`config.mk`:
```
export PLATFORM = ihp-sg13g2
export DESIGN_NAME = seq_det_param
export DESIGN_NICKNAME = d
export VERILOG_FILES = /design/src/rtl/seq_det_param.sv
export SDC_FILE = /design/constraint.sdc
export NUM_CORES = 1
export LEC_CHECK = 0
export BUFFER_PORTS_ARGS = -buffer_cell sg13g2_buf_2
export CORE_MARGIN = 22
export CORE_UTILIZATION = 40
export CTS_CLUSTER_DIAMETER = 120
export DETAILED_ROUTE_END_ITERATION = 7
export REMOVE_ABC_BUFFERS = 1
export SLEW_MARGIN = 0
export SYNTH_ARGS = -nofsm -noshare
export SYNTH_HDL_FRONTEND = slang
export SYNTH_SLANG_ARGS = --single-unit
```
`constraint.sdc`:
```
create_clock -name clk -period 1.4 [get_ports clk]
set_input_delay 0 -clock clk [delete_from_list [all_inputs] [get_ports clk]]
set_output_delay 0 -clock clk [all_outputs]
set_load 0.005 [all_outputs]
```
`src/rtl/seq_det_param.sv`:
```
// Serial N-bit pattern detector with a loadable pattern, overlapping or
// non-overlapping detection, a registered match pulse and a saturating match counter.
module seq_det_param #(
  parameter int N  = 4,
  parameter int CW = 8
) (
  input  logic          clk,
  input  logic          rst,
  input  logic          in,
  input  logic          in_valid,
  input  logic [N-1:0]  pat,
  input  logic          pat_ld,
  input  logic          overlap,
  input  logic          clr_cnt,
  output logic          out,
  output logic [CW-1:0] match_cnt,
  output logic          busy
);

  localparam int FW = $clog2(N + 1);
  localparam logic [FW-1:0] F_FULL = FW'(N);
  localparam logic [N-1:0]  PR_RST = N'(1) | (N'(1) << (N - 1));

  typedef enum logic [1:0] {
    IDLE  = 2'd0,
    FILL  = 2'd1,
    ARMED = 2'd2
  } state_t;

  logic [N-1:0]  pr_q, pr_d;
  // Only the N-1 most recent bits ever reach a comparison, so the oldest
  // history bit is not kept.
  logic [N-2:0]  h_q, h_d;
  logic [FW-1:0] f_q, f_d;
  logic          out_q, out_d;
  logic [CW-1:0] cnt_q, cnt_d;
  state_t        state_q, state_d;

  logic [N-1:0]  window;
  logic          accept;
  logic          match;

  always_comb begin
    window  = {h_q, in};
    accept  = in_valid && !pat_ld;
    match   = accept && (window == pr_q) && (f_q >= F_FULL - FW'(1));

    pr_d    = pr_q;
    h_d     = h_q;
    f_d     = f_q;
    out_d   = 1'b0;
    cnt_d   = cnt_q;
    state_d = state_q;

    if (pat_ld) begin
      pr_d = pat;
      f_d  = '0;
    end else if (accept) begin
      h_d   = window[N-2:0];
      out_d = match;
      if (match) begin
        f_d = overlap ? F_FULL : '0;
      end else if (f_q != F_FULL) begin
        f_d = f_q + FW'(1);
      end
    end

    if (clr_cnt) begin
      cnt_d = '0;
    end else if (match && !(&cnt_q)) begin
      cnt_d = cnt_q + CW'(1);
    end

    if (f_d == '0) begin
      state_d = IDLE;
    end else if (f_d == F_FULL) begin
      state_d = ARMED;
    end else begin
      state_d = FILL;
    end
  end

  always_ff @(posedge clk) begin
    if (rst) begin
      pr_q    <= PR_RST;
      h_q     <= '0;
      f_q     <= '0;
      out_q   <= 1'b0;
      cnt_q   <= '0;
      state_q <= IDLE;
    end else begin
      pr_q    <= pr_d;
      h_q     <= h_d;
      f_q     <= f_d;
      out_q   <= out_d;
      cnt_q   <= cnt_d;
      state_q <= state_d;
    end
  end

  assign out       = out_q;
  assign match_cnt = cnt_q;
  assign busy      = (state_q != IDLE);

endmodule

```
# Word level (Yosys, flattened, before mapping)
# Cells that the tools add are included.
# word_totals
ff_bits	21
in_bits	11
out_inout_bits	10
elab_cells	33
# classes
addsub	2
n_lt_le_gt_ge	1
n_eq_ne	3
n_mux	6
bitwise	2
reduce_logical	13
# ops
cell	count
$mux 3	5
$add 8x1->8 const B	1
$reduce_and 8->1	1
$eq 4x4->1	1
$logic_and 1x1->1	4
$reduce_or 2->1	2
$add 3x1->3 const B	1
$eq 3x3->1 const B	1
$ge 3x2->1 const B	1
$logic_not 3->1	1
$ne 3x3->1 const B	1
$reduce_or 3->1	1
$logic_not 1->1	2
$mux 2	1
$not 1->1	2
$reduce_and 2->1	1
$reduce_bool 2->1	1

# Logic depth before layout (Yosys ltp)
# Gate-level depths: netlist (run 1).
# logic_depth
ltp_word	9
mapped_depth	6
depth_no_buf	5

# Worst setup path after synthesis (run 1)
# Ideal clock, no wire load.
# synth_path
path_kind	flip-flop to flip-flop
start	register f_q[0]
end	register cnt_q[6], in the netlist match_cnt[6]
setup_ns	0.124
arrival_time_ns	0.989
setup_slack_ns	0.287
stages_incl_launch_ff	6
n_path_buf	0
cell_sequence	dfrbpq_1 > a21oi_1 > nor4_2 > and2_2 > and4_1 > nor3_1
# synth_via
elab_chain_len	3
# synth_rtl
element	line_no	text
start, declared	34	logic [FW-1:0] f_q, f_d;
start signal, assigned	87	f_q <= '0;
start signal, assigned	94	f_q <= f_d;
$ge 3x2->1	46	match = accept && (window == pr_q) && (f_q >= F_FULL - FW'(1));
$logic_and 1x1->1	46	
$logic_and 1x1->1	70	end else if (match && !(&cnt_q)) begin
end signal, assigned	96	cnt_q <= cnt_d;
end, declared	36	logic [CW-1:0] cnt_q, cnt_d;
# Every way passes these cells.
# A chain may end at the register's enable or synchronous reset.

# Final worst setup path (run 1)
# layout_path
start	register f_q[0]
end	register state_q[1]
# layout_via
elab_chain_len	7
# layout_rtl
element	line_no	text
$add 3x1->3 (tied with other cells)	64	f_d = f_q + FW'(1);
$mux 3 or $logic_and 1x1->1 (tied branches)	63, 46	
$mux 3	61	if (match) begin
$mux 3 *	58	end else if (accept) begin
$mux 3 *	55	if (pat_ld) begin
$eq 3x3->1 or $logic_not 3->1 (tied branches)	76, 74	
$mux 2 or $reduce_or 2->1 (tied branches)	-	
end signal, assigned	97	state_q <= state_d;
end, declared	37	state_t state_q, state_d;
# Every way passes the cells marked *; elsewhere a longest branch is shown, timed or not.

==> flow_summary.yaml, run 1 <==
worst_setup_path:
  worstPathMaxFanout: 8
  critPathLaunchType: "flip-flop"
  cp-end-kind: "flip-flop"
  rr_endpoint: "state_q[1]"
  cp_slowest_cell: "nor4_2"
  rr_startpoint: "f_q[0]"
  path_cells: "a21oi_1 -> nor4_2 -> and2_2 -> nand2b_2 -> a221oi_1"
  worst-setup-path-type: "reg2reg"
  endpoint: "state_q[1]"
  cp_data_arrival_time_ns: 1.34
  critPathLaunch: "f_q[0]"
  cpPeakStageDelay_ns: 0.35
  required_ns: 1.45
  reg2reg_slack_ns: 0.12
  r2r_cells: 5
drt:
  ant_nets: 0
  metal2Wirelength_um: 1980
  wl_metal4_um: 47
  metal3WireLength_um: 1420
  drt-total-wl_um: 3450
  via_per_inst: 5.26
  via_count: 883
  drt-pass1-iter-count: 4
  drc: 0
  dr.first_iter.drc_count: 32
  routedWlPerCell_um: 20.5
logic_synthesis:
  yosys-top-cells-area: "dfrbpq_1, xor2_1, a21oi_1"
  synth-seq-cells: 21
  synthCells: 116
  synth_top_area_cell: "dfrbpq_1"
  avgSynthCellArea_sq_um: 17.3
  synth_top_area_frac: 0.513
  yosys_warnings: 1
  synthDistinctLibCells: 27
  seq_area_frac_synth: 0.513
  syn_area_sq_um: 2000
power_and_ir_drop:
  clock_power_share: 0.235
  powerDensity_nw_per_um2: 475
  internal_power_uw: 987
  p_seq_frac: 0.707
  ir_drop_mv: 4.37
  combinationalPowerShare: 0.058
  netSwitchingFraction: 0.151
  p_leak_nw: 154
  p_sw_uw: 176
final_layout:
  area_growth_pct: 22.1
  drive_gt1_frac: 0.190
  n_antenna_cell: 0
  fin_area_sq_um: 2450
  layout.nets: 178
floorplan:
  start_util: 0.418
  die_y_um: 115
  std_cell_rows: 18
  die-area_sq_um: 13200
  core_sq_um: 4800
  taps: 0
  ios: 21
  die_w_um: 115
timing:
  rsz0062_at_grt: "false"
  timing.final.crit_share: 0.916
  fmax_ghz: 0.779
  finalSetupTns_ns: 0
  min_period_ns: 1.28
  final_max_slew_viol_count: 0
  hold_viol_final: 0
  drv_fanout: 0
  tightest_slew_ns: 0.360
  finalClockSkew_ns: 0.00279
  setup_violations: 0
  relSlewSlack: 0.856
clock_tree:
  clk_latency_ns: 0.19
  cts_buffers: 5
  clock-sinks: 21
  clkSlewWorstSetupHoldPaths_ns: 0.04
  postCtsSetupBuffers: 0
  tritoncts: "done"
  clockBufferDepth: 2
  ctsHtreeMaxLevel: 2
  root_buffer: "buf_4"
grt:
  grt_max_degree: 9
  gr-usage-all-layers: 0.0401
  grt-ovfl-total: 0
  antenna_found_initial: 0
  first_global_vias: 927
  grt_pass1_wl_um: 5540
placement:
  port_buffers: 20
  dp_hpwl_um: 2680
  dpl_cell_area_sq_um: 2290
  place_congestion: 0.486
min_path:
  hold_class: "in2reg"
job:
  cap_violations: 0
run_status:
  outcome: "finished, final reports clean"
## layer usage
layer / vias to the layer above / share of wire / global-route usage
Metal1: 494 / - / -
Metal2: 382 / 0.57 / 0.108
Metal3: 7 / 0.41 / 0.0589
Metal4: 0 / 0.014 / 0
Metal5: - / 0 / 0
## critical path, delay by kind of cell, from the launching register on
family           cells  cell delay (ns)
AO/OA/AOI/OAI        2             0.25
flip-flops           1             0.26
AND/OR/NAND/NOR      3             0.65
## Yosys cell counts
| master | number |
|---|---|
| dfrbpq_1 | 21 |
| a21oi_1 | 14 |
| nand2_1 | 14 |
| nor2_1 | 11 |
| xor2_1 | 9 |
| nand3_1 | 6 |
| or2_1 | 6 |
| inv_1 | 5 |
| and4_1 | 3 |
| nand4_1 | 3 |
| o21ai_1 | 3 |
| a221oi_1 | 2 |
| buf_1 | 2 |
| mux2_2 | 2 |
| nand2b_2 | 2 |
| nor3_1 | 2 |
| a22oi_1 | 1 |
| and2_1 | 1 |
| and2_2 | 1 |
| and3_1 | 1 |
| buf_16 | 1 |
| nor2b_1 | 1 |
| nor4_2 | 1 |
| or2_2 | 1 |
| or4_1 | 1 |
| tiehi | 1 |
| xnor2_1 | 1 |
## layout make-up
class / instances / area, sq um
multi-input cells: 86 / 882
clock buffers: 5 / 72.6
tie cells: 21 / 152
repair buffers: 27 / 269
clock inverters: 3 / 16.3
inverters: 5 / 27.2
flip-flops and latches: 21 / 1030
fillers: 299 / 2350
## state kept, by name (all words and copies together) (netlist names)
signal / cells
f_q: 3
h_q: 3
match_cnt: 8
out: 1
pr_q: 4
state_q: 2
## cell usage in the layout, fill, tap and decap left out, types with 2 or more instances in the layout
cell,count
a21oi_1,14
a221oi_1,2
and4_1,3
buf_1,3
buf_2,20
buf_4,5
dfrbpq_1,21
dlygate4sd3_1,4
inv_1,8
mux2_2,2
nand2_1,14
nand2b_2,2
nand3_1,6
nand4_1,3
nor2_1,11
nor3_1,2
o21ai_1,3
or2_1,6
tiehi,21
xor2_1,9
## worst min path at each step
| stage | from | end | cells past startpoint |
|---|---|---|---|
| finish | pat[3] | pr_q[3] | 3 |
| global route | pat[3] | pr_q[3] | 3 |
| CTS | pat[3] | pr_q[3] | 3 |
| detailed placement | rst | pr_q[1] | 2 |
| global placement | rst | h_q[0] | 2 |
| floorplan | rst | f_q[2] | 1 |
## cell families after synthesis
kind of cell	after synthesis	share of synthesized area
muxes	2	0.0199
and+or+nand+nor	54	0.251
buffers and inverters	8	0.0434
DFF	21	0.513
xor gates and xnor gates	10	0.0724
other	1	0.00362
AOI/OAI and AO/OA	20	0.0968
## power by group through the flow
stage / clock, mW / sequential, mW / combinational [mW]
finish: 0.274 / 0.823 / 0.0671
global route: 0.308 / 0.822 / 0.0747
CTS: 0.287 / 0.822 / 0.0661
detailed placement: 0 / 0.833 / 0.0590
global placement: 0 / 0.832 / 0.0593
floorplan: 0 / 0.831 / 0.0362
## through the flow
step                 util  setup WS, ns  power [mW]  hold WS (ns)  instances
global placement    0.478         0.217       0.891         0.162        156
floorplan               -         0.287       0.867        0.0527        133
finish              0.510         0.117        1.16        0.0654        168
global route        0.510        0.0425        1.20        0.0689        168
detailed placement  0.478         0.149       0.892         0.159        156
CTS                 0.510         0.133        1.17        0.0561        168
## repair_timing
item                      in CTS  in global routing
gates resized for setup        0                  0
hold buffers                   4                  0
hold endpoints to repair       3                  0
(Power assumes the default switching activity.)
==> run 2: changes to the inputs <==
PLACE_DENSITY = 0.72   (was not set)
==> run 2 against run 1 <==
Compared with the run above:
- register-to-register slack improved by 0.06 ns
- global-route usage hardly changed
- final area unchanged
- clock power is essentially flat
- wire length decreased by 0.23%
- combinational power about the same
- clock skew up 0.0011 ns
- critical endpoint is now match_cnt[3]
- largest power group unchanged
==> flow_summary.yaml, run 2 (same netlist as run 1, synthesis figures left out) <==
drt:
  via_count: 898
  dr.first_iter.drc_count: 68
  drt-total-wl_um: 3440
  drt-pass1-iter-count: 4
  via_per_inst: 5.35
  routedWlPerCell_um: 20.5
  drc: 0
  ant_nets: 0
worst_setup_path:
  cp_slowest_cell: "nor4_2"
  rr_startpoint: "f_q[0]"
  cpPeakStageDelay_ns: 0.27
  cp-end-kind: "flip-flop"
  critPathLaunchType: "flip-flop"
  path_cells: "a21oi_1 -> nor4_2 -> buf_1 -> nand4_1 -> xor2_1 -> nor2_1"
  rr_endpoint: "match_cnt[3]"
  required_ns: 1.47
  r2r_cells: 6
  cp_data_arrival_time_ns: 1.30
  worstPathMaxFanout: 8
  worst-setup-path-type: "reg2reg"
  reg2reg_slack_ns: 0.18
timing:
  timing.final.crit_share: 0.875
  setup_violations: 0
  fin_ws_ns: 0.175
  hold_viol_final: 0
  drv_fanout: 0
  min_period_ns: 1.22
  final_max_slew_viol_count: 0
  rsz0062_at_grt: "false"
  finalSetupTns_ns: 0
  tightest_slew_ns: 0.367
  relSlewSlack: 0.854
  finalClockSkew_ns: 0.00384
  fmax_ghz: 0.817
job:
  cap_violations: 0
floorplan:
  start_util: 0.418
  std_cell_rows: 18
  core_sq_um: 4800
  ios: 21
  die_y_um: 115
  die-area_sq_um: 13200
  die_w_um: 115
  taps: 0
clock_tree:
  clock-sinks: 21
  ctsHtreeMaxLevel: 2
  clockBufferDepth: 2
  root_buffer: "buf_4"
  tritoncts: "done"
  postCtsSetupBuffers: 0
  clk_latency_ns: 0.19
  clkSlewWorstSetupHoldPaths_ns: 0.04
  cts_buffers: 5
min_path:
  holdPathStages: 3
  min_to: "pr_q[0]"
  min_from: "pat[0]"
  hold_class: "in2reg"
grt:
  grt-ovfl-total: 0
  grt_max_degree: 9
  antenna_found_initial: 0
  gr-usage-all-layers: 0.0402
  first_global_vias: 887
  grt_pass1_wl_um: 5540
power_and_ir_drop:
  total_power_mw: 1.16
  p_leak_nw: 154
  ir_drop_mv: 3.64
  powerDensity_nw_per_um2: 475
final_layout:
  largest_reg_flops: 8
  final_cell_mix: "dfrbpq_1, tiehi, buf_2"
  layout.nets: 178
  area_growth_pct: 22.1
  drive_gt1_frac: 0.190
  n_antenna_cell: 0
placement:
  place_congestion: 0.501
  pre_cts_ws_ns: 0.181
  port_buffers: 20
  dp_hpwl_um: 2790
run_status:
  outcome: "finished, final reports clean"
[run 2: cell counts in the layout (fill, tap and decap cells not counted)]
No cell type changed its count.
[run 2: critical path: cells and delay by family (launching register included)]
kind                      cells  cell delay (ns)
AOI/OAI and AO/OA             1             0.11
xor gates and xnor gates      1             0.13
buffers and inverters         1             0.17
DFF                           1             0.25
and+or+nand+nor               3             0.46
[run 2: how the worst max path moves through the flow]
stage / from / end / slack [ns] / cells after the start
2_1_floorplan: f_q[0] / match_cnt[6] / 0.29 / 5
3_3_place_gp: f_q[0] / match_cnt[3] / 0.22 / 6
3_5_place_dp: f_q[0] / match_cnt[3] / 0.18 / 6
4_1_cts: f_q[0] / match_cnt[3] / 0.17 / 6
5_1_grt: f_q[0] / match_cnt[3] / 0.08 / 6
6_report: f_q[0] / match_cnt[3] / 0.18 / 6
[run 2: power breakdown]
part | internal, mW | total [mW] | switching, mW
clock | 0.138 | 0.274 | 0.136
sequential | 0.817 | 0.822 | 0.00561
combinational | 0.0320 | 0.0672 | 0.0352
total | 0.987 | 1.16 | 0.176
[run 2: metal layers]
layer / vias up / GRT usage / wire [um] / part of all wire
Metal4: 0 / 0 / 91 / 0.026
Metal1: 497 / - / - / -
Metal2: 382 / 0.109 / 1960 / 0.57
Metal3: 19 / 0.0589 / 1390 / 0.40
Metal5: - / 0 / 0 / 0
[run 2: cell type report]
cell class,instances,area [sq um]
inverters,5,27.2
clock inverters,3,16.3
repair buffers,27,269
flip-flops and latches,21,1030
tie cells,21,152
multi-input cells,86,882
clock buffers,5,72.6
fillers,292,2350
[run 2: what timing repair did]
item                                    in CTS  in global routing
endpoints found under the setup margin       0                  0
hold buffers                                 4                  0
hold endpoints to repair                     3                  0
gates resized for setup                      0                  0
[run 2: stage by stage]
stage           util  hold WS, ns  std cells  cell area, sq um
6_report       0.510       0.0685        168              2450
5_1_grt        0.510       0.0679        168              2450
4_1_cts        0.510       0.0628        168              2450
3_5_place_dp   0.478        0.159        156              2290
3_3_place_gp   0.478        0.153        156              2290
2_1_floorplan      -       0.0527        133              2090
==> run 3: changes to the inputs <==
CELL_PAD_IN_SITES_DETAIL_PLACEMENT = 1   (was not set)
CELL_PAD_IN_SITES_GLOBAL_PLACEMENT = 1   (was not set)
GPL_TIMING_DRIVEN = 0   (was not set)
PLACE_DENSITY = 0.85   (was 0.72)
==> run 3 against run 2 <==
Compared with the run above:
- largest cell class unchanged
- combinational power grew 3.0%
- count of clock-buffer cells in the layout stayed put
- clock skew shrank 0.0012 ns
- global-route usage is 0.45 points higher
- flip-flop and latch count unchanged
==> flow_summary.yaml, run 3 (same netlist as run 1, synthesis figures left out) <==
run_status:
  outcome: "finished, final reports clean"
final_layout:
  area_growth_pct: 22.2
  largest_reg_flops: 8
  layout.nets: 179
  final_cell_mix: "buf_2, dfrbpq_1, tiehi"
  n_antenna_cell: 0
  drive_gt1_frac: 0.201
  fin_cells: 169
  layout_commonest_cell: "buf_2"
drt:
  via_count: 920
  drt-total-wl_um: 3830
  via_per_inst: 5.44
  metal2Wirelength_um: 2270
  wl_metal4_um: 157
  drc: 0
  ant_nets: 0
  dr.first_iter.drc_count: 57
  drt-pass1-iter-count: 4
  routedWlPerCell_um: 22.7
  metal3WireLength_um: 1400
grt:
  antenna_found_initial: 0
  grt-ovfl-total: 0
  gr-usage-all-layers: 0.0448
  grt_max_degree: 9
  first_global_vias: 974
  grt_pass1_wl_um: 6240
job:
  cap_violations: 0
placement:
  place_congestion: 0.496
  dp_hpwl_um: 3060
  port_buffers: 20
  placed_cells: 157
worst_setup_path:
  cp_data_arrival_time_ns: 1.32
  worstPathMaxFanout: 8
  worst-setup-path-type: "reg2reg"
  cp-end-kind: "flip-flop"
  critPathLaunchType: "flip-flop"
  required_ns: 1.44
timing:
  hold_viol_final: 0
  setup_violations: 0
  rsz0062_at_grt: "false"
  relSlewSlack: 0.931
  finalClockSkew_ns: 0.00264
  tightest_slew_ns: 0.172
  finalSetupTns_ns: 0
  final_max_slew_viol_count: 0
  finalHoldWorstSlack_ns: 0.0196
  drv_fanout: 0
  timing.final.crit_share: 0.912
  fmax_ghz: 0.783
  min_period_ns: 1.28
power_and_ir_drop:
  powerDensity_nw_per_um2: 475
  ir_drop_mv: 3.68
  p_leak_nw: 138
clock_tree:
  clkSlewWorstSetupHoldPaths_ns: 0.04
  ctsHtreeMaxLevel: 2
  clock-sinks: 21
  tritoncts: "done"
  clockBufferDepth: 2
  root_buffer: "buf_4"
  clk_latency_ns: 0.19
  cts_buffers: 5
floorplan:
  std_cell_rows: 18
  ios: 21
  die_w_um: 115
  start_util: 0.418
  taps: 0
  die-area_sq_um: 13200
  core_sq_um: 4800
  die_y_um: 115
min_path:
  hold_class: "in2reg"
-- run 3: cell count changes in the layout (fill, tap and decap cells not counted), sizes merged --
cell,previous run,this run
buf,28,30
dlygate4sd3,4,3
-- run 3: final timing paths --
check | slack [ns] | cells after the start | endpoint | start
setup reg to reg | 0.12 | 6 | state_q[1] | f_q[0]
setup / recovery | 0.12 | 6 | state_q[1] | f_q[0]
hold reg to reg | 0.32 | 2 | pr_q[2] | pr_q[2]
hold / removal | 0.02 | 3 | f_q[1] | pat_ld
-- run 3: final cells by class --
type	count	area [sq um]
Fill cell	342	2350
Inverter	5	27.2
Clock inverter	3	16.3
Tie cell	21	152
Clock buffer	5	72.6
Sequential cell	21	1030
Timing Repair Buffer	28	270
Multi-Input combinational cell	86	882
-- run 3: power by group --
part / internal (mW) / switching [mW] / total, mW
clock network: 0.138 / 0.133 / 0.271
registers: 0.817 / 0.00583 / 0.823
logic: 0.0320 / 0.0372 / 0.0692
-- run 3: worst max-delay path: stages, from the launching register on --
cell	delay (ns)
dfrbpq_1	0.27
a21oi_1	0.12
nor4_2	0.20
buf_2	0.17
and2_2	0.16
nand2b_2	0.06
a221oi_1	0.15
-- run 3: what timing repair did --
item / 4_1_cts / 5_1_grt
setup endpoints to repair: 0 / 3
hold buffers: 3 / 0
gates resized for setup: 0 / 1
setup buffers: 0 / 1
endpoints found under the hold margin: 3 / 0
-- run 3: metrics by stage --
stage | power, mW | setup slack, ns | utilization | cell area, sq um
3_3_place_gp | 0.889 | 0.0831 | 0.473 | 2270
4_1_cts | 1.17 | 0.0685 | 0.508 | 2440
5_1_grt | 1.20 | 0.0336 | 0.510 | 2450
3_5_place_dp | 0.895 | 0.111 | 0.479 | 2300
2_1_floorplan | 0.867 | 0.287 | - | 2090
6_report | 1.16 | 0.123 | 0.510 | 2450
-- run 3: routing by layer --
layer,part of all wire,track usage
Metal5,0,0
Metal3,0.37,0.0586
Metal2,0.59,0.130
Metal4,0.041,0
